--- config.mk ---
export PLATFORM = ihp-sg13g2
export DESIGN_NAME = tdc_meas_ctrl_flat
export DESIGN_NICKNAME = d
export VERILOG_FILES = /design/src/rtl/tdc_meas_ctrl_if.sv /design/src/rtl/tdc_meas_ctrl.sv /design/src/flat_wrapper.sv
export SDC_FILE = /design/constraint.sdc
export NUM_CORES = 1
export LEC_CHECK = 0
export CAP_MARGIN = 10
export CORE_MARGIN = 35
export CORE_UTILIZATION = 40
export DETAILED_ROUTE_END_ITERATION = 8
export DONT_BUFFER_PORTS = 1
export GPL_TIMING_DRIVEN = 0
export HOLD_SLACK_MARGIN = 0.15
export PLACE_DENSITY_LB_ADDON = 0.1
export SLEW_MARGIN = 20
export SYNTH_ARGS = -nofsm -noshare
export SYNTH_HDL_FRONTEND = slang
export SYNTH_SLANG_ARGS = --single-unit
--- constraint.sdc ---
create_clock -name clk -period 1.55 [get_ports clk]
set_input_delay 0 -clock clk [delete_from_list [all_inputs] [get_ports clk]]
set_output_delay 0 -clock clk [all_outputs]
set_load 0.02 [all_outputs]
--- src/rtl/tdc_meas_ctrl_if.sv ---
// Request/result handshake between the TDC measurement sequencer and its consumer.
//   start        consumer -> sequencer   measurement request
//   result_ready consumer -> sequencer   result accepted when high with result_valid
//   busy         sequencer -> consumer   sequencer not idle
//   result       sequencer -> consumer   mean stage count (CW bits)
//   result_valid sequencer -> consumer   result/flags valid, held until accepted
//   ovf          sequencer -> consumer   sticky: a sample saturated the chain
//   bubble_err   sequencer -> consumer   sticky: a sample was not thermometer-coded
interface tdc_meas_ctrl_if #(
  parameter int CW = 5
) ();
  logic          start;
  logic          result_ready;
  logic          busy;
  logic [CW-1:0] result;
  logic          result_valid;
  logic          ovf;
  logic          bubble_err;

  modport master (
    output start, result_ready,
    input  busy, result, result_valid, ovf, bubble_err
  );

  modport slave (
    input  start, result_ready,
    output busy, result, result_valid, ovf, bubble_err
  );
endinterface

--- src/rtl/tdc_meas_ctrl.sv ---
// Measurement sequencer for the inverter delay-line sensor. Each request launches
// 2**LOG2_SAMPLES edges into the chain, converts each captured thermometer tap vector
// into a stage count, accumulates the counts and presents the truncated mean.
//   clk, rst_n  clock / asynchronous active-low reset
//   launch      registered edge into the delay-line input
//   taps        delay-line tap vector, taps[0] nearest the launch point
//   mif         request/result handshake (slave side)
module tdc_meas_ctrl #(
  parameter int N_DELAY       = 16,
  parameter int LOG2_SAMPLES  = 2,
  parameter int SETTLE_CYCLES = 2
) (
  input  logic               clk,
  input  logic               rst_n,
  output logic               launch,
  input  logic [N_DELAY-1:0] taps,
  tdc_meas_ctrl_if.slave     mif
);
  localparam int CW  = $clog2(N_DELAY + 1);
  localparam int AW  = CW + LOG2_SAMPLES;
  localparam int SW  = (LOG2_SAMPLES > 0) ? LOG2_SAMPLES : 1;
  localparam int STW = (SETTLE_CYCLES > 1) ? $clog2(SETTLE_CYCLES) : 1;
  localparam logic [SW-1:0]  LAST_SMP = SW'((1 << LOG2_SAMPLES) - 1);
  localparam logic [STW-1:0] LAST_SET = STW'(SETTLE_CYCLES - 1);

  typedef enum logic [2:0] {
    S_IDLE, S_LAUNCH, S_CAPTURE, S_RECOVER, S_DONE
  } state_e;

  state_e             state_q, state_d;
  logic [N_DELAY-1:0] tap_q, tap_d;
  logic [AW-1:0]      acc_q, acc_d;
  logic [SW-1:0]      smp_q, smp_d;
  logic [STW-1:0]     set_q, set_d;
  logic               ovf_q, ovf_d;
  logic               bub_q, bub_d;
  logic               launch_q, launch_d;

  logic [CW-1:0]      cnt_c;
  logic               bub_c;
  logic               run_c;

  // State register
  always_ff @(posedge clk or negedge rst_n) begin
    if (!rst_n) state_q <= S_IDLE;
    else        state_q <= state_d;
  end

  // Next-state logic
  always_comb begin
    state_d = state_q;
    case (state_q)
      S_IDLE:    if (mif.start) state_d = S_LAUNCH;
      S_LAUNCH:  state_d = S_CAPTURE;
      S_CAPTURE: state_d = S_RECOVER;
      S_RECOVER: if (set_q == LAST_SET)
                   state_d = (smp_q == LAST_SMP) ? S_DONE : S_LAUNCH;
      S_DONE:    if (mif.result_ready) state_d = S_IDLE;
      default:   state_d = S_IDLE;
    endcase
  end

  // Outputs. launch is decoded from the next state and registered so the
  // chain input never sees a combinational glitch.
  always_comb begin
    launch_d         = (state_d == S_LAUNCH) || (state_d == S_CAPTURE);
    launch           = launch_q;
    mif.busy         = (state_q != S_IDLE);
    mif.result_valid = (state_q == S_DONE);
    mif.result       = acc_q[AW-1:LOG2_SAMPLES];
    mif.ovf          = ovf_q;
    mif.bubble_err   = bub_q;
  end

  // Leading-ones count from tap 0; any 1 after the first 0 is a bubble.
  always_comb begin
    cnt_c = '0;
    bub_c = 1'b0;
    run_c = 1'b1;
    for (int i = 0; i < N_DELAY; i++) begin
      if (tap_q[i]) begin
        if (run_c) cnt_c = cnt_c + CW'(1);
        else       bub_c = 1'b1;
      end else begin
        run_c = 1'b0;
      end
    end
  end

  // Datapath next-state
  always_comb begin
    tap_d = tap_q;
    acc_d = acc_q;
    smp_d = smp_q;
    set_d = set_q;
    ovf_d = ovf_q;
    bub_d = bub_q;
    case (state_q)
      S_IDLE: if (mif.start) begin
        acc_d = '0;
        smp_d = '0;
        ovf_d = 1'b0;
        bub_d = 1'b0;
      end
      // taps are asynchronous to the launch path; this is their only sample point.
      S_LAUNCH: tap_d = taps;
      S_CAPTURE: begin
        acc_d = acc_q + AW'(cnt_c);
        ovf_d = ovf_q | (&tap_q);
        bub_d = bub_q | bub_c;
        set_d = '0;
      end
      S_RECOVER: begin
        set_d = set_q + STW'(1);
        if (set_q == LAST_SET && smp_q != LAST_SMP) smp_d = smp_q + SW'(1);
      end
      default: ;
    endcase
  end

  always_ff @(posedge clk or negedge rst_n) begin
    if (!rst_n) begin
      tap_q    <= '0;
      acc_q    <= '0;
      smp_q    <= '0;
      set_q    <= '0;
      ovf_q    <= 1'b0;
      bub_q    <= 1'b0;
      launch_q <= 1'b0;
    end else begin
      tap_q    <= tap_d;
      acc_q    <= acc_d;
      smp_q    <= smp_d;
      set_q    <= set_d;
      ovf_q    <= ovf_d;
      bub_q    <= bub_d;
      launch_q <= launch_d;
    end
  end
endmodule

--- src/flat_wrapper.sv ---
// flat-port wrapper written by rule: the top's interface ports become plain ports
module tdc_meas_ctrl_flat 
#(
  parameter int N_DELAY       = 16,
  parameter int LOG2_SAMPLES  = 2,
  parameter int SETTLE_CYCLES = 2
)
  (clk, rst_n, launch, taps, mif_start, mif_result_ready, mif_busy, mif_result, mif_result_valid, mif_ovf, mif_bubble_err);
  tdc_meas_ctrl_if #(.CW(5)) mif_i ();
  input  logic clk;
  input  logic rst_n;
  output logic launch;
  input  logic [N_DELAY-1:0] taps;
  input wire logic [$bits(mif_i.start)-1:0] mif_start;
  input wire logic [$bits(mif_i.result_ready)-1:0] mif_result_ready;
  output wire logic [$bits(mif_i.busy)-1:0] mif_busy;
  output wire logic [$bits(mif_i.result)-1:0] mif_result;
  output wire logic [$bits(mif_i.result_valid)-1:0] mif_result_valid;
  output wire logic [$bits(mif_i.ovf)-1:0] mif_ovf;
  output wire logic [$bits(mif_i.bubble_err)-1:0] mif_bubble_err;
  assign mif_i.start = mif_start;
  assign mif_i.result_ready = mif_result_ready;
  assign mif_busy = mif_i.busy;
  assign mif_result = mif_i.result;
  assign mif_result_valid = mif_i.result_valid;
  assign mif_ovf = mif_i.ovf;
  assign mif_bubble_err = mif_i.bubble_err;
  tdc_meas_ctrl #(.N_DELAY(N_DELAY), .LOG2_SAMPLES(LOG2_SAMPLES), .SETTLE_CYCLES(SETTLE_CYCLES)) u_core (.clk(clk), .rst_n(rst_n), .launch(launch), .taps(taps), .mif(mif_i));
endmodule
==> results_dict.tcl, run 1 <==
set metrics [dict create \
    drc_errors 0 \
    metal2_usage_pct 8.39 \
    clock-sinks 32 \
    rsz0062_at_grt "yes" \
    drt-pass1-iter-count 4 \
    rr_worst_depth 11 \
    final_nets 306 \
    wl_metal2_microns 3670 \
    synth-seq-cells 32 \
    syn_area_sq_um 3370 \
    taps 0 \
    status "finished clean" \
    synthesis.nets 240 \
    h-tree-depth 3 \
    port_buffers 0 \
    grt_pass1_wl_microns 10500 \
    dpl.hpwl_microns 5060 \
    fin_worst_skew_ps 6.87 \
    fp-row-count 23 \
    cts_tree "built" \
    place.gp.congestion 0.484 \
    start_util_pct 42.3 \
    fillers 442 \
    layout-drive-gt1-share_pct 12.7 \
    dpl.cell_count 225 \
    finalSetupViolations 0 \
    required_ps 1650 \
    cts_root_buffer "buf_4" \
    io_pins 30 \
    syn_to_final_growth_pct 23.6 \
    period_share_pct 98.5 \
    clock.fmax_mhz 655 \
    wl_metal3_microns 3330 \
    cts_buffer_depth 2 \
    maxCapViolations 0 \
    viasPerCell 6.20 \
    busiest_layer "Metal2" \
    drtIter0Drc 63 \
    worst_pin_slew_ps 329 \
    relSlewSlack_pct 86.9 \
    critPathKind "register to register" \
    hold_viol 0 \
    ys_types 25 \
    final_core_util_pct 52.2 \
    regArea_sq_um 1590 \
    finalWirelength_microns 7150 \
    ir_worst_vdd_mv 7.39 \
    final_cells 284 \
    grt_use_metal3_pct 6.06 \
    ant_nets 0 \
    syn_avg_cell_area_sq_um 15.3 \
    clock_latency_ps 220 \
    fp.dieArea_sq_um 26200 \
    hold_depth 4 \
    grt_util_all_layers_pct 3.55 \
    ys_warn_count 1 \
    grt_pass1_vias 1705 \
    fp.dieW_microns 162 \
    vias 1761 \
    core_sq_um 7970 \
    antenna_found_initial 0 \
    finalMaxSlewViolations 0 \
    cp_max_fo 6 \
    cp-end-kind "register" \
    grt_max_degree 33 \
    dr_wl_metal4_microns 147 \
    overflow 0 \
    multiInputGateArea_sq_um 1670 \
    hp-class "input pin to register" \
    numCtsBuffers 9 \
    metal4_usage_pct 0 \
    period_minus_slack_ps 1530 \
    mostFrequentLayoutCells "buf_1 (42), o21ai_1 (25), nand2_1 (22)" \
    setup.worst_path.start_class "register" \
    p_per_area_nw_per_um2 857 \
    synth_cells 220 \
    power.leakage_nw 264 \
    routedWlPerCell_microns 25.2 \
    arrival_ps 1630 \
    yosysSeqAreaShare_pct 46.5 \
    dieHeight_microns 162 \
    drv_fanout 0 \
    clkTransAtPathRegs_ps 40 \
    mostFrequentLayoutCell "buf_1" \
    diodes 0 \
    synth_ff_type "dfrbpq_1" \
]
-- metal layers --
layer   part of all wire, %  vias to the layer above
Metal5                    0                        -
Metal4                  2.1                        0
Metal3                   47                       27
Metal2                   51                      816
Metal1                    -                      918
-- worst max-delay path: stages, from the launching register on --
cell	delay, ps
dfrbpq_2	210
nand4_1	110
buf_2	110
nor3_2	90
a22oi_1	150
buf_2	120
nor3_2	110
o21ai_1	120
buf_2	120
mux2_1	120
o21ai_1	90
o21ai_1	50
-- cell families after synthesis --
group / count (synthesis) / synth area share (%)
xor gates and xnor gates: 4 / 1.72
DFF: 32 / 46.5
buffers and inverters: 31 / 5.60
and+or+nand+nor: 93 / 25.5
AOI/OAI and AO/OA: 47 / 13.7
muxes: 13 / 7.00
-- cells in the mapped netlist, types with 4 or more instances --
cell / instances / area, sq um
nor2_1: 14 / 102
buf_1: 11 / 79.8
xnor2_1: 4 / 58.1
nand2_1: 22 / 160
nand4_1: 7 / 76.2
nor3_1: 9 / 81.6
dfrbpq_1: 32 / 1570
mux2_1: 13 / 236
o21ai_1: 25 / 227
nand2b_1: 8 / 72.6
a21oi_1: 12 / 109
a21o_1: 5 / 63.5
nor4_1: 5 / 54.4
inv_1: 20 / 109
nand3_1: 8 / 72.6
and2_1: 7 / 63.5
-- path summary, 6_finish.rpt --
check	endpoint	from	slack, ps
max	u_core.acc_q[3]$_DFFE_PN0P_	u_core.tap_q[1]$_DFFE_PN0P_	20
min	u_core.acc_q[4]$_DFFE_PN0P_	mif_start	170
max reg2reg	u_core.acc_q[3]$_DFFE_PN0P_	u_core.tap_q[1]$_DFFE_PN0P_	20
min reg2reg	u_core.smp_q[1]$_DFFE_PN0P_	u_core.smp_q[1]$_DFFE_PN0P_	310
max in group asynchronous	u_core.launch$_DFF_PN0_	rst_n	750
min in group asynchronous	u_core.tap_q[15]$_DFFE_PN0P_	rst_n	430
-- sequential cells by signal, indices dropped and copies added, names as in the netlist --
register / count
u_core.smp_q: 2
u_core.mif.bubble_err: 1
u_core.mif.ovf: 1
u_core.set_q: 1
u_core.acc_q: 7
u_core.launch: 1
u_core.state_q: 3
u_core.tap_q: 16
-- area by class of cell --
| cell class | instances | area share (%) |
|---|---|---|
| multi-input combinational | 157 | 40.1 |
| buffer | 11 | 1.96 |
| timing repair buffer | 55 | 14.0 |
| sequential | 32 | 38.2 |
| clock buffer | 9 | 3.14 |
| inverter | 20 | 2.61 |
-- metrics by stage --
step	total power, mW	hold WS, ps	instance area (sq um)	setup TNS (ps)	setup WS (ps)
global placement	2.89	87.9	3370	-192	-86.6
floorplan	2.68	81.6	3370	0	74.2
global route	3.78	178	4160	-338	-52.8
CTS	3.45	153	3910	-9.84	-9.84
finish	3.57	170	4160	0	22.8
detailed placement	2.95	84.4	3410	-319	-125
-- power by group --
part	total, mW	switching (mW)	internal (mW)
Clock	0.404	0.192	0.212
Combinational	1.20	0.617	0.585
Sequential	1.96	0.292	1.67
-- timing repair --
action                     in CTS  in global routing
hold endpoints to repair       53                  0
gates resized for setup         9                 13
hold buffers                   19                  0
setup buffers                   6                 21
gates cloned                    0                  0
setup endpoints to repair       5                 12
pin swaps                       4                 15
Note: power is estimated with default switching activity, not from simulation.
==> run 2, diff against run 1 <==
- SETUP_SLACK_MARGIN: not set -> 0.15
==> results_dict.tcl, run 2 (same netlist as run 1, synthesis figures left out) <==
set metrics [dict create \
    status "finished clean" \
    ir_worst_vdd_mv 5.82 \
    fp.dieW_microns 162 \
    grt_pass1_vias 1787 \
    h-tree-depth 3 \
    power.total_mw 3.62 \
    vias 1783 \
    layout-drive-gt1-share_pct 15.1 \
    dr_wl_metal4_microns 249 \
    diodes 0 \
    hold_viol 0 \
    rsz0062_at_grt "yes" \
    cp_max_fo 6 \
    tns_ps 0 \
    worstReg2RegEnd "u_core.acc_q[6]$_DFFE_PN0P_" \
    fp.dieArea_sq_um 26200 \
    grt_max_degree 33 \
    fin_worst_skew_ps 4.33 \
    viasPerCell 6.26 \
    fp-row-count 23 \
    critPathMaxStageDelay_ps 260 \
    grt_util_all_layers_pct 3.81 \
    clock.fmax_mhz 675 \
    largest_register "u_core.tap_q" \
    dieHeight_microns 162 \
    overflow 0 \
    period_minus_slack_ps 1480 \
    fin_area_sq_um 4190 \
    clock_latency_ps 220 \
    antenna_found_initial 0 \
    final_nets 307 \
    core_sq_um 7970 \
    crit_chain "buf_1 > nand2b_1 > a21o_1 > nand3_1 > buf_4 > nor2_1 > a221oi_1 > or4_1 > or3_1 > a21oi_1" \
    cp-end-kind "register" \
    critPathKind "register to register" \
    ant_nets 0 \
    cts_buffer_depth 2 \
    dpl.cell_count 225 \
    clkTransAtPathRegs_ps 40 \
    rr_worst_depth 10 \
    period_share_pct 95.5 \
    finalSetupViolations 0 \
    drv_fanout 0 \
    hold_ws_ps 213 \
    drtIter0Drc 90 \
    wl_metal2_microns 3670 \
    taps 0 \
    setup.worst_path.start_class "register" \
    p_per_area_nw_per_um2 865 \
    placed_area_sq_um 3430 \
    cts_root_buffer "buf_4" \
    port_buffers 0 \
    hold_depth 2 \
    place.gp.congestion 0.490 \
    worst_pin_slew_ps 241 \
    routedWlPerCell_microns 25.8 \
    reg2reg_slack_ps 70 \
    arrival_ps 1580 \
    top_layer "Metal5" \
    io_pins 30 \
    wl_metal3_microns 3420 \
    largest_register_ffs 16 \
    finalWirelength_microns 7350 \
    mostFrequentLayoutCells "buf_1 (35), o21ai_1 (25), nand2_1 (22)" \
    syn_to_final_growth_pct 24.2 \
    cts_tree "built" \
    reg.largest.list "u_core.tap_q: 16 flops, u_core.acc_q: 7 flops, u_core.state_q: 3 flops" \
    hp-class "input pin to register" \
    hold_end "u_core.state_q[2]$_DFF_PN0_" \
    numCtsBuffers 9 \
    finalMaxSlewViolations 0 \
    drc_errors 0 \
    grt_pass1_wl_microns 11200 \
    required_ps 1650 \
    power.leakage_nw 259 \
    fillers 460 \
    clock-sinks 32 \
    crit_slowest_cell "or4_1" \
    relSlewSlack_pct 90.4 \
    dpl.hpwl_microns 5100 \
    mostFrequentLayoutCell "buf_1" \
    final_cells 285 \
    min_from "mif_result_ready" \
    rr_startpoint "u_core.tap_q[6]$_DFFE_PN0P_" \
    start_util_pct 42.3 \
    drt-pass1-iter-count 4 \
    maxCapViolations 0 \
]
[run 2: layout make-up]
| cell class | count | area [sq um] | area share [%] |
|---|---|---|---|
| clock buffers | 9 | 131 | 3.12 |
| multi-input cells | 157 | 1660 | 39.6 |
| flip-flops and latches | 32 | 1590 | 38.0 |
| repair buffers | 56 | 617 | 14.7 |
| inverters | 20 | 109 | 2.60 |
| plain buffers | 11 | 81.6 | 1.95 |
[run 2: critical path, delay by kind of cell (launching register included)]
family / cells / cell delay, ps
buffers and inverters: 2 / 200
DFF: 1 / 190
AOI/OAI and AO/OA: 3 / 320
and+or+nand+nor: 5 / 640
[run 2: what timing repair did]
item,CTS,global route
gates resized for setup,18,3
setup buffers,27,0
setup endpoints to repair,17,15
pin swaps,11,4
endpoints found under the hold margin,54,0
hold buffers,19,0
[run 2: metrics by stage]
| step | worst slack [ps] | util [%] |
|---|---|---|
| floorplan | 145 | - |
| global placement | -22.7 | 42.6 |
| detailed placement | -67.0 | 43.1 |
| CTS | 97.0 | 52.0 |
| global route | 0.00167 | 52.5 |
| finish | 69.6 | 52.5 |
[run 2: routing by layer]
metal	track usage, %	vias up
Metal1	-	921
Metal2	9.13	809
Metal3	6.34	51
Metal4	0.0506	2
Metal5	0	-
[run 2: worst max path at each step]
stage	endpoint	startpoint	slack, ps
final	u_core.acc_q[6]$_DFFE_PN0P_	u_core.tap_q[6]$_DFFE_PN0P_	70
after global routing	u_core.acc_q[4]$_DFFE_PN0P_	u_core.tap_q[5]$_DFFE_PN0P_	0.002
after CTS	u_core.acc_q[6]$_DFFE_PN0P_	u_core.tap_q[7]$_DFFE_PN0P_	100
after detailed placement	u_core.acc_q[6]$_DFFE_PN0P_	u_core.tap_q[2]$_DFFE_PN0P_	-70
after global placement	u_core.acc_q[2]$_DFFE_PN0P_	u_core.tap_q[5]$_DFFE_PN0P_	-20
after floorplan	u_core.acc_q[6]$_DFFE_PN0P_	u_core.tap_q[3]$_DFFE_PN0P_	140
[run 2: where the power goes]
| group | switching (mW) | internal (mW) | total, mW |
|---|---|---|---|
| logic | 0.675 | 0.615 | 1.29 |
| registers | 0.249 | 1.67 | 1.92 |
| clock network | 0.194 | 0.212 | 0.406 |
==> run 3, diff against run 2 <==
--- a/config.mk
+++ b/config.mk
@@ -14,5 +14,7 @@
 export HOLD_SLACK_MARGIN = 0.15
 export PLACE_DENSITY_LB_ADDON = 0.1
+export RECOVER_POWER = 100
 export SETUP_SLACK_MARGIN = 0.15
+export SKIP_LAST_GASP = 1
 export SLEW_MARGIN = 20
 export SYNTH_ARGS = -nofsm -noshare
==> constraint.sdc (replaced) <==
create_clock -name clk -period 1.55 [get_ports clk]
set_input_delay 0.155 -clock clk [delete_from_list [all_inputs] [get_ports clk]]
set_output_delay 0.155 -clock clk [all_outputs]
set_load 0.02 [all_outputs]
==> results_dict.tcl, run 3 (same netlist as run 1, synthesis figures left out) <==
set metrics [dict create \
    status "finished clean" \
    layout-drive-gt1-share_pct 14.8 \
    h-tree-depth 3 \
    period_share_pct 94.8 \
    fp.dieArea_sq_um 26200 \
    relSlewSlack_pct 90.1 \
    setup.worst_path.start_class "register" \
    crit_chain "buf_1 > nand2b_1 > a21o_1 > nand3_1 > buf_4 > nor2_1 > a221oi_1 > or4_1 > or3_1 > a21oi_1" \
    largest_register "u_core.tap_q" \
    clkTransAtPathRegs_ps 40 \
    required_ps 1650 \
    hold_depth 4 \
    taps 0 \
    critPathKind "register to register" \
    cp_max_fo 6 \
    dpl.hpwl_microns 5100 \
    drt-pass1-iter-count 4 \
    io_pins 30 \
    ir_worst_vdd_mv 5.81 \
    rsz0062_at_grt "yes" \
    routedWlPerCell_microns 25.8 \
    dpl.cell_count 225 \
    dr_wl_metal4_microns 284 \
    syn_to_final_growth_pct 23.7 \
    grt_pass1_vias 1785 \
    grt_util_all_layers_pct 3.81 \
    clock_latency_ps 220 \
    fin_area_sq_um 4170 \
    diodes 0 \
    ant_nets 0 \
    reg.largest.list "u_core.tap_q: 16 flops, u_core.acc_q: 7 flops, u_core.state_q: 3 flops" \
    finalMaxSlewViolations 0 \
    rr_worst_depth 10 \
    p_per_area_nw_per_um2 867 \
    clock-sinks 32 \
    crit_slowest_cell "or4_1" \
    crit_start "u_core.tap_q[6]$_DFFE_PN0P_" \
    viasPerCell 6.27 \
    hold_viol 0 \
    arrival_ps 1570 \
    drtIter0Drc 96 \
    start_util_pct 42.3 \
    power.leakage_nw 260 \
    cp-end-kind "register" \
    min_from "mif_start" \
    fp-row-count 23 \
    final_cells 284 \
    wl_metal3_microns 3420 \
    place.gp.congestion 0.490 \
    largest_register_ffs 16 \
    fp.dieW_microns 162 \
    hold_end "u_core.state_q[0]$_DFF_PN0_" \
    finalWirelength_microns 7340 \
    tns_ps 0 \
    port_buffers 0 \
    core_sq_um 7970 \
    cp_top_family "simple AND/OR/NAND/NOR gates" \
    cts_tree "built" \
    final_nets 306 \
    cts_buffer_depth 2 \
    mostFrequentLayoutCells "buf_1 (36), o21ai_1 (25), nand2_1 (22)" \
    worstReg2RegEnd "u_core.acc_q[6]$_DFFE_PN0P_" \
    reg2reg_slack_ps 80 \
    clock.fmax_mhz 680 \
    worst_pin_slew_ps 249 \
    dieHeight_microns 162 \
    period_minus_slack_ps 1470 \
    antenna_found_initial 0 \
    maxCapViolations 0 \
    mostFrequentLayoutCell "buf_1" \
    grt_max_degree 33 \
    wl_metal2_microns 3620 \
    hp-class "input pin to register" \
    fin_worst_skew_ps 4.33 \
    overflow 0 \
    critPathMaxStageDelay_ps 260 \
    crit_buf_inv 2 \
    cts_root_buffer "buf_4" \
    finalSetupViolations 0 \
    top_layer "Metal5" \
    drv_fanout 0 \
    vias 1780 \
    rr_startpoint "u_core.tap_q[6]$_DFFE_PN0P_" \
    placed_area_sq_um 3430 \
    numCtsBuffers 9 \
    drc_errors 0 \
    grt_pass1_wl_microns 11300 \
]
-- run 3: repair_timing --
action,in CTS,in global routing
hold buffers,18,0
pin swaps,11,4
resized for setup,18,3
endpoints found under the hold margin,49,0
setup buffers,27,0
endpoints found under the setup margin,17,15
-- run 3: through the flow --
| stage | util (%) | hold WS (ps) | total power, mW | setup WS, ps |
|---|---|---|---|---|
| detailed placement | 43.1 | 243 | 2.96 | -67.0 |
| floorplan | - | 237 | 2.69 | 145 |
| CTS | 51.8 | 159 | 3.61 | 97.0 |
| global route | 52.3 | 183 | 3.83 | 0.00167 |
| finish | 52.3 | 171 | 3.61 | 80.0 |
| global placement | 42.6 | 243 | 2.90 | -22.7 |
-- run 3: layout make-up --
type | count | area, sq um
buffer | 11 | 81.6
fill | 462 | 3800
inverter | 20 | 109
clock buffer | 9 | 131
timing repair buffer | 55 | 599
multi-input combinational | 157 | 1660
sequential | 32 | 1590
-- run 3: how the worst max path moves through the flow --
stage                                        to  depth (start not counted)
floorplan           u_core.acc_q[6]$_DFFE_PN0P_                          8
global placement    u_core.acc_q[2]$_DFFE_PN0P_                          8
detailed placement  u_core.acc_q[6]$_DFFE_PN0P_                          8
CTS                 u_core.acc_q[6]$_DFFE_PN0P_                         10
global route        u_core.acc_q[4]$_DFFE_PN0P_                          9
finish              u_core.acc_q[6]$_DFFE_PN0P_                         10
-- run 3: worst min-delay path: cells and delay by family --
family	cells	cell delay, ps
AO/OA/AOI/OAI	1	50
AND/OR/NAND/NOR	3	160
-- run 3: report_power, final --
part,internal (mW),total [mW],switching (mW)
clock,0.212,0.406,0.194
sequential,1.67,1.92,0.249
combinational,0.612,1.28,0.673
total,2.50,3.61,1.12
-- run 3: layer usage --
layer	vias to the layer above	GRT usage, %
Metal4	2	0.0506
Metal1	920	-
Metal2	799	9.13
Metal3	59	6.35
Metal5	-	0
